--- src/rtl/uart_mmio_fifo.sv ---
// Memory-mapped UART with TX/RX FIFOs, programmable divisor, sticky errors and a registered irq.
// Optional parity (CTRL bit4 par_odd, STATUS bit7 par_err) is enabled by defining UART_PARITY_EN.
module uart_mmio_fifo #(
    parameter int DATA_WIDTH  = 32,
    parameter int FIFO_DEPTH  = 16,
    parameter int DIV_WIDTH   = 16,
    parameter int DEFAULT_DIV = 434
) (
    input  logic                  clk,
    input  logic                  rst,
    input  logic                  en,
    input  logic                  we,
    input  logic                  re,
    input  logic [3:0]            addr,
    input  logic [DATA_WIDTH-1:0] wdata,
    output logic [DATA_WIDTH-1:0] rdata,
    output logic                  irq,
    output logic                  tx,
    input  logic                  rx
);
    localparam int AW = $clog2(FIFO_DEPTH);
    localparam logic [DIV_WIDTH-1:0] DIV_ONE = DIV_WIDTH'(1);
    localparam logic [DIV_WIDTH-1:0] DIV_MIN = DIV_WIDTH'(2);

    typedef enum logic [2:0] {S_IDLE, S_START, S_DATA, S_PARITY, S_STOP} uart_state_t;

    logic [DIV_WIDTH-1:0] div_reg, div_eff, div_reload, half_reload;
    logic tx_en, rx_en, rx_irq_en, txe_irq_en;
    logic overrun, frame_err, par_err, par_odd;
    logic wr, sel_data, sel_status, sel_div, sel_ctrl;
    logic unused_bits;

    assign wr         = en & we;
    assign sel_data   = (addr[3:2] == 2'd0);
    assign sel_status = (addr[3:2] == 2'd1);
    assign sel_div    = (addr[3:2] == 2'd2);
    assign sel_ctrl   = (addr[3:2] == 2'd3);
    assign unused_bits = ^{wdata, addr[1:0]};

    // Every bit period reloads from div_eff, so a DIV write lands on the next bit boundary.
    assign div_eff     = (div_reg < DIV_MIN) ? DIV_MIN : div_reg;
    assign div_reload  = div_eff - DIV_ONE;
    assign half_reload = (div_eff >> 1) - DIV_ONE;

    // TX FIFO
    logic [7:0] tx_mem [FIFO_DEPTH];
    logic [AW:0] tx_wptr, tx_rptr;
    logic tx_empty, tx_full, tx_push, tx_load;
    logic [7:0] tx_head;

    assign tx_empty = (tx_wptr == tx_rptr);
    assign tx_full  = (tx_wptr[AW] != tx_rptr[AW]) && (tx_wptr[AW-1:0] == tx_rptr[AW-1:0]);
    assign tx_head  = tx_mem[tx_rptr[AW-1:0]];
    assign tx_push  = wr & sel_data & (~tx_full | tx_load);

    always_ff @(posedge clk or negedge rst) begin
        if (!rst) begin
            tx_wptr <= '0;
            tx_rptr <= '0;
        end else begin
            if (tx_push) tx_wptr <= tx_wptr + 1'b1;
            if (tx_load) tx_rptr <= tx_rptr + 1'b1;
        end
    end

    always_ff @(posedge clk) begin
        if (tx_push) tx_mem[tx_wptr[AW-1:0]] <= wdata[7:0];
    end

    // TX FSM
    uart_state_t tx_state;
    logic [DIV_WIDTH-1:0] tx_cnt;
    logic [2:0] tx_idx;
    logic [7:0] tx_byte;
    logic tx_busy;

    assign tx_busy = (tx_state != S_IDLE);
    assign tx_load = tx_en & ~tx_empty &
                     ((tx_state == S_IDLE) | ((tx_state == S_STOP) & (tx_cnt == '0)));

    always_ff @(posedge clk or negedge rst) begin
        if (!rst) begin
            tx_state <= S_IDLE;
            tx_cnt   <= '0;
            tx_idx   <= '0;
            tx_byte  <= '0;
            tx       <= 1'b1;
        end else begin
            case (tx_state)
                S_IDLE: begin
                    tx <= 1'b1;
                    if (tx_load) begin
                        tx_byte  <= tx_head;
                        tx       <= 1'b0;
                        tx_cnt   <= div_reload;
                        tx_state <= S_START;
                    end
                end
                S_START: begin
                    if (tx_cnt != '0) tx_cnt <= tx_cnt - DIV_ONE;
                    else begin
                        tx_idx   <= '0;
                        tx       <= tx_byte[0];
                        tx_cnt   <= div_reload;
                        tx_state <= S_DATA;
                    end
                end
                S_DATA: begin
                    if (tx_cnt != '0) tx_cnt <= tx_cnt - DIV_ONE;
                    else begin
                        tx_cnt <= div_reload;
                        if (tx_idx == 3'd7) begin
`ifdef UART_PARITY_EN
                            tx       <= (^tx_byte) ^ par_odd;
                            tx_state <= S_PARITY;
`else
                            tx       <= 1'b1;
                            tx_state <= S_STOP;
`endif
                        end else begin
                            tx_idx <= tx_idx + 3'd1;
                            tx     <= tx_byte[tx_idx + 3'd1];
                        end
                    end
                end
                S_PARITY: begin
                    if (tx_cnt != '0) tx_cnt <= tx_cnt - DIV_ONE;
                    else begin
                        tx       <= 1'b1;
                        tx_cnt   <= div_reload;
                        tx_state <= S_STOP;
                    end
                end
                S_STOP: begin
                    if (tx_cnt != '0) tx_cnt <= tx_cnt - DIV_ONE;
                    else if (tx_load) begin
                        tx_byte  <= tx_head;
                        tx       <= 1'b0;
                        tx_cnt   <= div_reload;
                        tx_state <= S_START;
                    end else begin
                        tx_state <= S_IDLE;
                    end
                end
                default: begin
                    tx_state <= S_IDLE;
                    tx       <= 1'b1;
                end
            endcase
        end
    end

    // RX synchroniser, FIFO and FSM
    logic rx_s1, rx_s2, rx_prev;
    logic [7:0] rx_mem [FIFO_DEPTH];
    logic [AW:0] rx_wptr, rx_rptr;
    logic rx_empty, rx_full, rx_push, rx_pop;
    logic [7:0] rx_head;
    uart_state_t rx_state;
    logic [DIV_WIDTH-1:0] rx_cnt;
    logic [2:0] rx_idx;
    logic [7:0] rx_shift;
    logic rx_par_ok, rx_stop_done, rx_frame_ok;

    assign rx_empty = (rx_wptr == rx_rptr);
    assign rx_full  = (rx_wptr[AW] != rx_rptr[AW]) && (rx_wptr[AW-1:0] == rx_rptr[AW-1:0]);
    assign rx_head  = rx_mem[rx_rptr[AW-1:0]];
    assign rx_pop   = en & re & sel_data & ~rx_empty;

    assign rx_stop_done = (rx_state == S_STOP) & (rx_cnt == '0);
    assign rx_frame_ok  = rx_stop_done & rx_s2 & rx_par_ok;
    assign rx_push      = rx_frame_ok & (~rx_full | rx_pop);

`ifdef UART_PARITY_EN
    logic rx_par_bad;
    assign rx_par_ok = ~rx_par_bad;
`else
    assign rx_par_ok = 1'b1;
`endif

    always_ff @(posedge clk or negedge rst) begin
        if (!rst) begin
            rx_s1   <= 1'b1;
            rx_s2   <= 1'b1;
            rx_prev <= 1'b1;
            rx_wptr <= '0;
            rx_rptr <= '0;
        end else begin
            rx_s1   <= rx;
            rx_s2   <= rx_s1;
            rx_prev <= rx_s2;
            if (rx_push) rx_wptr <= rx_wptr + 1'b1;
            if (rx_pop)  rx_rptr <= rx_rptr + 1'b1;
        end
    end

    always_ff @(posedge clk) begin
        if (rx_push) rx_mem[rx_wptr[AW-1:0]] <= rx_shift;
    end

    always_ff @(posedge clk or negedge rst) begin
        if (!rst) begin
            rx_state <= S_IDLE;
            rx_cnt   <= '0;
            rx_idx   <= '0;
            rx_shift <= '0;
`ifdef UART_PARITY_EN
            rx_par_bad <= 1'b0;
`endif
        end else begin
            case (rx_state)
                S_IDLE: begin
                    if (rx_en & rx_prev & ~rx_s2) begin
                        rx_cnt   <= half_reload;
                        rx_state <= S_START;
                    end
                end
                S_START: begin
                    if (rx_cnt != '0) rx_cnt <= rx_cnt - DIV_ONE;
                    else if (!rx_s2) begin
                        rx_idx   <= '0;
                        rx_cnt   <= div_reload;
                        rx_state <= S_DATA;
                    end else begin
                        rx_state <= S_IDLE;
                    end
                end
                S_DATA: begin
                    if (rx_cnt != '0) rx_cnt <= rx_cnt - DIV_ONE;
                    else begin
                        rx_shift <= {rx_s2, rx_shift[7:1]};
                        rx_cnt   <= div_reload;
                        if (rx_idx == 3'd7) begin
`ifdef UART_PARITY_EN
                            rx_state <= S_PARITY;
`else
                            rx_state <= S_STOP;
`endif
                        end else begin
                            rx_idx <= rx_idx + 3'd1;
                        end
                    end
                end
                S_PARITY: begin
                    if (rx_cnt != '0) rx_cnt <= rx_cnt - DIV_ONE;
                    else begin
`ifdef UART_PARITY_EN
                        rx_par_bad <= ((^rx_shift) ^ par_odd) != rx_s2;
`endif
                        rx_cnt   <= div_reload;
                        rx_state <= S_STOP;
                    end
                end
                S_STOP: begin
                    if (rx_cnt != '0) rx_cnt <= rx_cnt - DIV_ONE;
                    else rx_state <= S_IDLE;
                end
                default: rx_state <= S_IDLE;
            endcase
        end
    end

    // Control/status registers; a new error event wins over a same-cycle clear.
    always_ff @(posedge clk or negedge rst) begin
        if (!rst) begin
            div_reg    <= DIV_WIDTH'(DEFAULT_DIV);
            tx_en      <= 1'b1;
            rx_en      <= 1'b1;
            rx_irq_en  <= 1'b0;
            txe_irq_en <= 1'b0;
            overrun    <= 1'b0;
            frame_err  <= 1'b0;
            par_err    <= 1'b0;
            par_odd    <= 1'b0;
            irq        <= 1'b0;
        end else begin
            if (wr & sel_div) div_reg <= wdata[DIV_WIDTH-1:0];
            if (wr & sel_ctrl) begin
                tx_en      <= wdata[0];
                rx_en      <= wdata[1];
                rx_irq_en  <= wdata[2];
                txe_irq_en <= wdata[3];
`ifdef UART_PARITY_EN
                par_odd    <= wdata[4];
`endif
            end
            overrun   <= (overrun & ~(wr & sel_status & wdata[4])) |
                         (rx_frame_ok & rx_full & ~rx_pop);
            frame_err <= (frame_err & ~(wr & sel_status & wdata[5])) |
                         (rx_stop_done & ~rx_s2);
`ifdef UART_PARITY_EN
            par_err   <= (par_err & ~(wr & sel_status & wdata[7])) |
                         (rx_stop_done & rx_s2 & ~rx_par_ok);
`endif
            irq <= (rx_irq_en & ~rx_empty) | (txe_irq_en & tx_empty & ~tx_busy) |
                   overrun | frame_err | par_err;
        end
    end

    always_comb begin
        rdata = '0;
        case (addr[3:2])
            2'd0: if (!rx_empty) rdata[7:0] = rx_head;
            2'd1: rdata[7:0] = {par_err, tx_busy, frame_err, overrun,
                                rx_empty, rx_full, tx_empty, tx_full};
            2'd2: rdata[DIV_WIDTH-1:0] = div_reg;
            default: rdata[4:0] = {par_odd, txe_irq_en, rx_irq_en, rx_en, tx_en};
        endcase
    end
endmodule

--- config.mk ---
export PLATFORM = ihp-sg13g2
export DESIGN_NAME = uart_mmio_fifo
export DESIGN_NICKNAME = d
export VERILOG_FILES = /design/src/rtl/uart_mmio_fifo.sv
export SDC_FILE = /design/constraint.sdc
export NUM_CORES = 1
export LEC_CHECK = 0
export ABC_AREA = 1
export BUFFER_PORTS_ARGS = -buffer_cell sg13g2_buf_2
export CAP_MARGIN = 0
export CORE_MARGIN = 17
export CORE_UTILIZATION = 35
export DETAILED_ROUTE_END_ITERATION = 7
export SLEW_MARGIN = 15
export SYNTH_ARGS = -nofsm -noshare
export SYNTH_HDL_FRONTEND = slang
export SYNTH_SLANG_ARGS = --single-unit
--- constraint.sdc ---
create_clock -name clk -period 3.7 [get_ports clk]
set_input_delay 0.185 -clock clk [delete_from_list [all_inputs] [get_ports clk]]
set_output_delay 0.185 -clock clk [all_outputs]
set_load 0.03 [all_outputs]
==> impl_results.md, run 1 <==
- Grt ovf: 0
- Worst hold start: wdata[12]
- CP delay by family, top: simple AND/OR/NAND/NOR gates
- Final TNS setup: 0 ps
- Actual slew at the worst max-slew pin: a little under 600 ps
- RSZ-0062 raised after global routing: false
- Worst Path Required: between 3000 and 4000 ps
- Commonest non-fill, non-tap cell in the layout: nand2_1
- Hold Crit Class: primary input to flip-flop
- Fmax: 0.3278 GHz
- Crit-path cells: inv_1 -> nand3_1 -> nor3_2 -> nand3_1 -> nor3_2 -> nand3_1 -> nor3_2 -> nand3_1 -> nand2_2 -> nand2_2 -> nand2_2 -> buf_2 -> buf_1 -> nand4_1 -> nand2_1 -> nand2_1
- Dominant cells by area after synthesis: dfrbpq_1 (47%), nand2_1 (14%), nand4_1 (7.6%), nand3_1 (3.8%), a21oi_1 (3.3%)
- TritonCTS clock tree: built
- Synth Register Bits: 363
- Total wire length: 77670 µm
- Buf+Inv Stages, Crit Path: 3
- Max IR drop VDD: between 10 and 15 mV
- Crit-path most repeated cell: nand3_1
- Initial antenna violation count: 0
- Post-Syn Area per Cell: 14.45 µm²
- Die X: 361.9 µm
- DP HPWL: 59140 µm
- Ys Warns: 1
- Worst-path fanout max: 8
- Reg2Reg Capture Point: tx_mem[1][6]
- Max H-tree Level: 3
- Critical Path Max Stage Delay: 420 ps
- Metal4 routed WL: 2519 µm
- First-pass GRT wire length: 120300 µm
- Crit path kind: flip-flop to flip-flop
- Hold Crit Endpoint: div_reg[12]
- Die span in y: 361.9 µm
- Crit-path slowest cell: nand4_1
- GRT Resource Usage Total: 0.07623
- Core Region: 106400 µm²
- Synth Flop Type: dfrbpq_1
- Sequential area share after synthesis: 0.4725
- Worst slack, placed: 686.4 ps
- Reg2Reg Setup Slack: about 650 ps
- N_taps: 0
- Total clock sinks: 363
- R2r worst-path depth: 16
- Max-fanout violation count: 0
- Reg2reg start: tx_cnt[2]
- Initial DRC count: between 1000 and 1500
- Diodes inserted: 0
- CP endpoint kind: flip-flop
- Final hold vios: 0
- Hold path depth: 3
- Post-route worst setup slack: 649.6 ps
- Pin count of the biggest net entering global routing: 9
- Average wire per standard cell: between 20 and 30 µm
- Starting Density: 0.3537
- Area share of the largest cell type after synthesis: 0.4725
- Fin util: 0.3892
- Clock skew: 6.560 ps
- P_leak: roughly 4200 nW
- CTS Root Cell: buf_16
- Post-route clock period utilization: 0.8244
- Cells after synthesis: around 2600
- Worst skew pair latency: roughly 280 ps
- MaxCap Viol Count: 0
- Remaining antenna violation count: 0
- Pwr/cell area: 330.5 nW/µm²
- Drt first pass iters: 5
- Worst slew margin: 0.7693
- Post-route Metal2 wirelength: 37860 µm
- Nets: 2994
- Post-synthesis cell area: 37640 µm²
- Metal3 WL post-DR: 37290 µm
- Synth cell types: 34
- Final setup fails: 0
- CTS max path bufs: 3
- I/O Buffers: 41
- Crit start category: flip-flop
- Die area: 131000 µm²
- Tmin final: 3050 ps
- Arr. time, crit path: 3210 ps
- Status: finished clean
- TritonCTS buffer count: 55
- Share of cells above drive strength 1: 0.04301
- Vias/cell: slightly above 6
- # rows: 86
- Clk slew on worst S/H paths: 30 ps
- Post-synth top area cell: dfrbpq_1
- Vias: approximately 18000
- Number of global-route vias before repair: roughly 18000
- Routability cong.: 0.4505
- Most frequent cells in the layout: nand2_1 (743), dfrbpq_1 (363), nand4_1 (262)
- Residual DRC: 0
- Slew Limit Fails: 0
- Synth-to-layout area growth: 10.05%
- Post-CTS setup buffer count: 0
- Post-CTS Resized: 0
- I/O Pins: 76
-- metal layers --
metal,up-vias,track usage,share of wire
Metal3,382,0.1315,0.48
Metal2,8183,0.1769,0.49
Metal4,0,0.0006753,0.032
Metal5,-,0,0
Metal1,9343,-,-
-- logic make-up (layout without fill, tap and decap cells) --
logic type      Yosys count  count (layout)  synth area share
flops                   363             363            0.4725
mux                       5               5          0.002410
compound gates          292             292           0.07497
other cells               2             272         0.0003857
xor+xnor                 48              48           0.01851
simple gates           1479            1479            0.3296
buf+inv                 416             494            0.1017
-- worst min-delay path, stage by stage --
cell	delay [ps]
buf_2	60
nand2_1	30
o21ai_1	40
-- metrics by stage --
step           power [mW]  hold WS, ps  area [µm²]  cells
2_1_floorplan       9.261        183.6       39600   2875
3_3_place_gp        10.19        184.2       38770   2894
3_5_place_dp        10.23        186.4       38770   2894
4_1_cts             13.71        32.66       41420   2953
5_1_grt             14.38        35.10       41420   2953
6_report            13.69        74.02       41420   2953
-- worst max path at each step --
stage / cells past startpoint / slack (ps) / startpoint / endpoint
after floorplan: 21 / 1690 / tx_cnt[0] / tx_mem[10][2]
after global placement: 16 / 700 / tx_cnt[0] / tx_mem[4][6]
after detailed placement: 16 / 690 / tx_cnt[0] / tx_mem[4][2]
after CTS: 16 / 680 / tx_cnt[0] / tx_mem[5][0]
after global routing: 16 / 270 / tx_cnt[2] / tx_mem[5][0]
final: 16 / 650 / tx_cnt[2] / tx_mem[1][6]
-- where the power goes --
part	internal, mW	switching, mW
clock network	2.28	1.19
logic	1.19	2.39
registers	6.32	0.317
total	9.79	3.90
-- layout make-up --
cell class | instances | area, µm²
clock buffers | 58 | 2631
fillers | 6811 | 65000
inverters | 136 | 754.8
multi-input cells | 1824 | 16010
flip-flops and latches | 363 | 17780
tie cells | 272 | 1974
repair buffers | 300 | 2264
-- Yosys cell counts (all sizes together), types with 39 or more instances --
| cell type | n |
|---|---|
| nand4 | 262 |
| inv | 136 |
| a21oi | 138 |
| nor2 | 130 |
| nand2 | 754 |
| buf | 280 |
| a22oi | 42 |
| nand3 | 157 |
| o21ai | 92 |
| xnor2 | 39 |
| dfrbpq | 363 |
| nand2b | 120 |
-- timing repair --
action / 4_1_cts / 5_1_grt
hold endpoints to repair: 1 / 0
endpoints found under the setup margin: 0 / 0
hold buffers: 1 / 0
No activity file was read; power rests on OpenSTA's default activity.
==> inputs of run 2 (changes only) <==
Clock period 3.7 ns to 3.1 ns, I/O delays scaled along.
==> impl_results.md, run 2 (synthesis results as in run 1) <==
- Fmax: 0.3655 GHz (+12%)
- TritonCTS clock tree: built
- Max IR drop VDD: 14.76 mV (+23%)
- CTS Root Cell: buf_16
- Worst slew margin: 0.8130 (+0.04366)
- Remaining antenna violation count: 0 (unchanged)
- Nets: 3038 (+1.5%)
- Crit path kind: flip-flop to flip-flop
- Total clock sinks: 363 (unchanged)
- Most frequent cells in the layout: nand2_1 (743), dfrbpq_1 (363), buf_1 (281)
- Post-route worst setup slack: 364.4 ps (-285.2 ps)
- Vias/cell: 5.993 (-1.2%)
- First-pass GRT wire length: 120100 µm (about the same)
- Final hold vios: 0 (unchanged)
- Synth-to-layout area growth: 11.18%
- Slew Limit Fails: 0 (unchanged)
- Routability cong.: 0.4510 (+0.11%)
- Clock skew: 11.58 ps (+5.016 ps)
- Core Region: 106400 µm² (unchanged)
- # rows: 86 (unchanged)
- RSZ-0062 raised after global routing: false
- Clk slew on worst S/H paths: 30 ps (about the same)
- N_taps: 0 (unchanged)
- Die X: 361.9 µm (unchanged)
- Arr. time, crit path: 2900 ps (-310 ps)
- TritonCTS buffer count: 55 (unchanged)
- Commonest non-fill, non-tap cell in the layout: nand2_1
- Max-fanout violation count: 0 (unchanged)
- Residual DRC: 0 (unchanged)
- MaxCap Viol Count: 0 (unchanged)
- Initial antenna violation count: 0 (unchanged)
- Share of cells above drive strength 1: 0.04636 (+0.003357)
- GRT Resource Usage Total: 0.07653 (+0.0003072)
- CTS max path bufs: 3 (unchanged)
- Grt ovf: 0 (unchanged)
- Vias: 17970 (+0.32%)
- Worst slack, placed: 368.4 ps (-318.0 ps)
- Starting Density: 0.3537 (unchanged)
- Post-route clock period utilization: 0.8825 (+0.05803)
- Tmin final: 2736 ps (-314.8 ps)
- Initial DRC count: 1034 (-4.8%)
- Fin util: 0.3932 (+0.003990)
- Die area: 131000 µm² (unchanged)
- Crit start category: flip-flop
- Pin count of the biggest net entering global routing: 9 (unchanged)
- Total wire length: 78430 µm (+0.97%)
- Hold Crit Class: primary input to flip-flop
- Average wire per standard cell: 26.16 µm (-0.54%)
- DP HPWL: 59690 µm (+0.93%)
- Pwr/cell area: 390.4 nW/µm² (+18%)
- Max H-tree Level: 3 (unchanged)
- I/O Pins: 76 (unchanged)
- Die span in y: 361.9 µm (unchanged)
- Final TNS setup: 0 ps (unchanged)
- P_leak: 4204 nW (-0.29%)
- I/O Buffers: 41 (unchanged)
- CP endpoint kind: flip-flop
- Drt first pass iters: 5 (unchanged)
- Final setup fails: 0 (unchanged)
- Worst Path Required: 3260 ps (-600 ps)
- Actual slew at the worst max-slew pin: 469.0 ps (-109.5 ps)
- Post-CTS Resized: 0 (unchanged)
- Worst-path fanout max: 8 (unchanged)
- Diodes inserted: 0 (unchanged)
- Number of global-route vias before repair: 17910 (-0.80%)
- Status: finished clean
- Worst skew pair latency: 290 ps (about the same)
-- run 2: cell count changes in the layout (fill, tap and decap cells not counted) --
cell | before | now
dlygate4sd3_1 | 1 | 8
inv_1 | 134 | 135
buf_8 | 0 | 3
buf_16 | 58 | 57
inv_4 | 0 | 1
buf_4 | 0 | 1
buf_2 | 43 | 51
buf_1 | 256 | 281
-- run 2: repair_timing --
item,CTS,global route
hold endpoints to repair,5,3
setup buffers,0,4
hold buffers,5,3
endpoints found under the setup margin,0,9
-- run 2: path summary, 6_finish.rpt --
check                      startpoint            to  slack [ps]  cells past startpoint
setup / recovery            tx_cnt[0]  tx_mem[0][0]         360                     16
max in group asynchronous         rst     rx_idx[2]        2230                      4
setup reg to reg            tx_cnt[0]  tx_mem[0][0]         360                     16
hold reg to reg                 rx_s1         rx_s2         190                      0
min in group asynchronous         rst     tx_cnt[8]         100                      1
hold / removal               wdata[5]  tx_mem[6][5]          60                      3
-- run 2: final cells by class --
class / count / area (µm²)
Timing Repair Buffer: 344 / 2718
Sequential cell: 363 / 17780
Inverter: 136 / 754.8
Fill cell: 6757 / 64570
Multi-Input combinational cell: 1824 / 16010
Clock inverter: 2 / 16.33
Tie cell: 272 / 1974
Clock buffer: 57 / 2586
-- run 2: per-stage QoR --
stage,hold WS (ps),power [mW],area (µm²),cells
after floorplan,183.6,11.06,39600,2875
after global placement,184.9,12.17,39070,2927
after detailed placement,188.3,12.22,39070,2927
after CTS,1.424,16.33,41750,2991
after global routing,22.86,17.11,41850,2998
final,61.31,16.33,41850,2998
-- run 2: routing by layer --
| layer | global-route usage | routed length [µm] | up-vias |
|---|---|---|---|
| Metal1 | - | - | 9425 |
| Metal4 | 0.001286 | 2891 | 2 |
| Metal5 | 0 | 5 | - |
| Metal3 | 0.1307 | 36920 | 420 |
| Metal2 | 0.1786 | 38610 | 8119 |
-- run 2: critical path, stage by stage, from the launching register on --
cell	delay, ps
dfrbpq_1	200
nor2_2	80
nand3_1	220
nor3_2	180
nand3_1	220
nor3_2	160
nand3_1	220
nor3_2	140
nand3_1	140
nand2_2	90
nand2_2	140
nand2_2	170
buf_1	200
nand4_1	120
buf_1	190
nand2_1	70
nand2_1	60
-- run 2: power breakdown --
group	internal, mW	switching (mW)	total, mW
Sequential	7.55	0.383	7.93
Clock	2.68	1.43	4.11
Combinational	1.43	2.86	4.30
Total	11.7	4.67	16.3
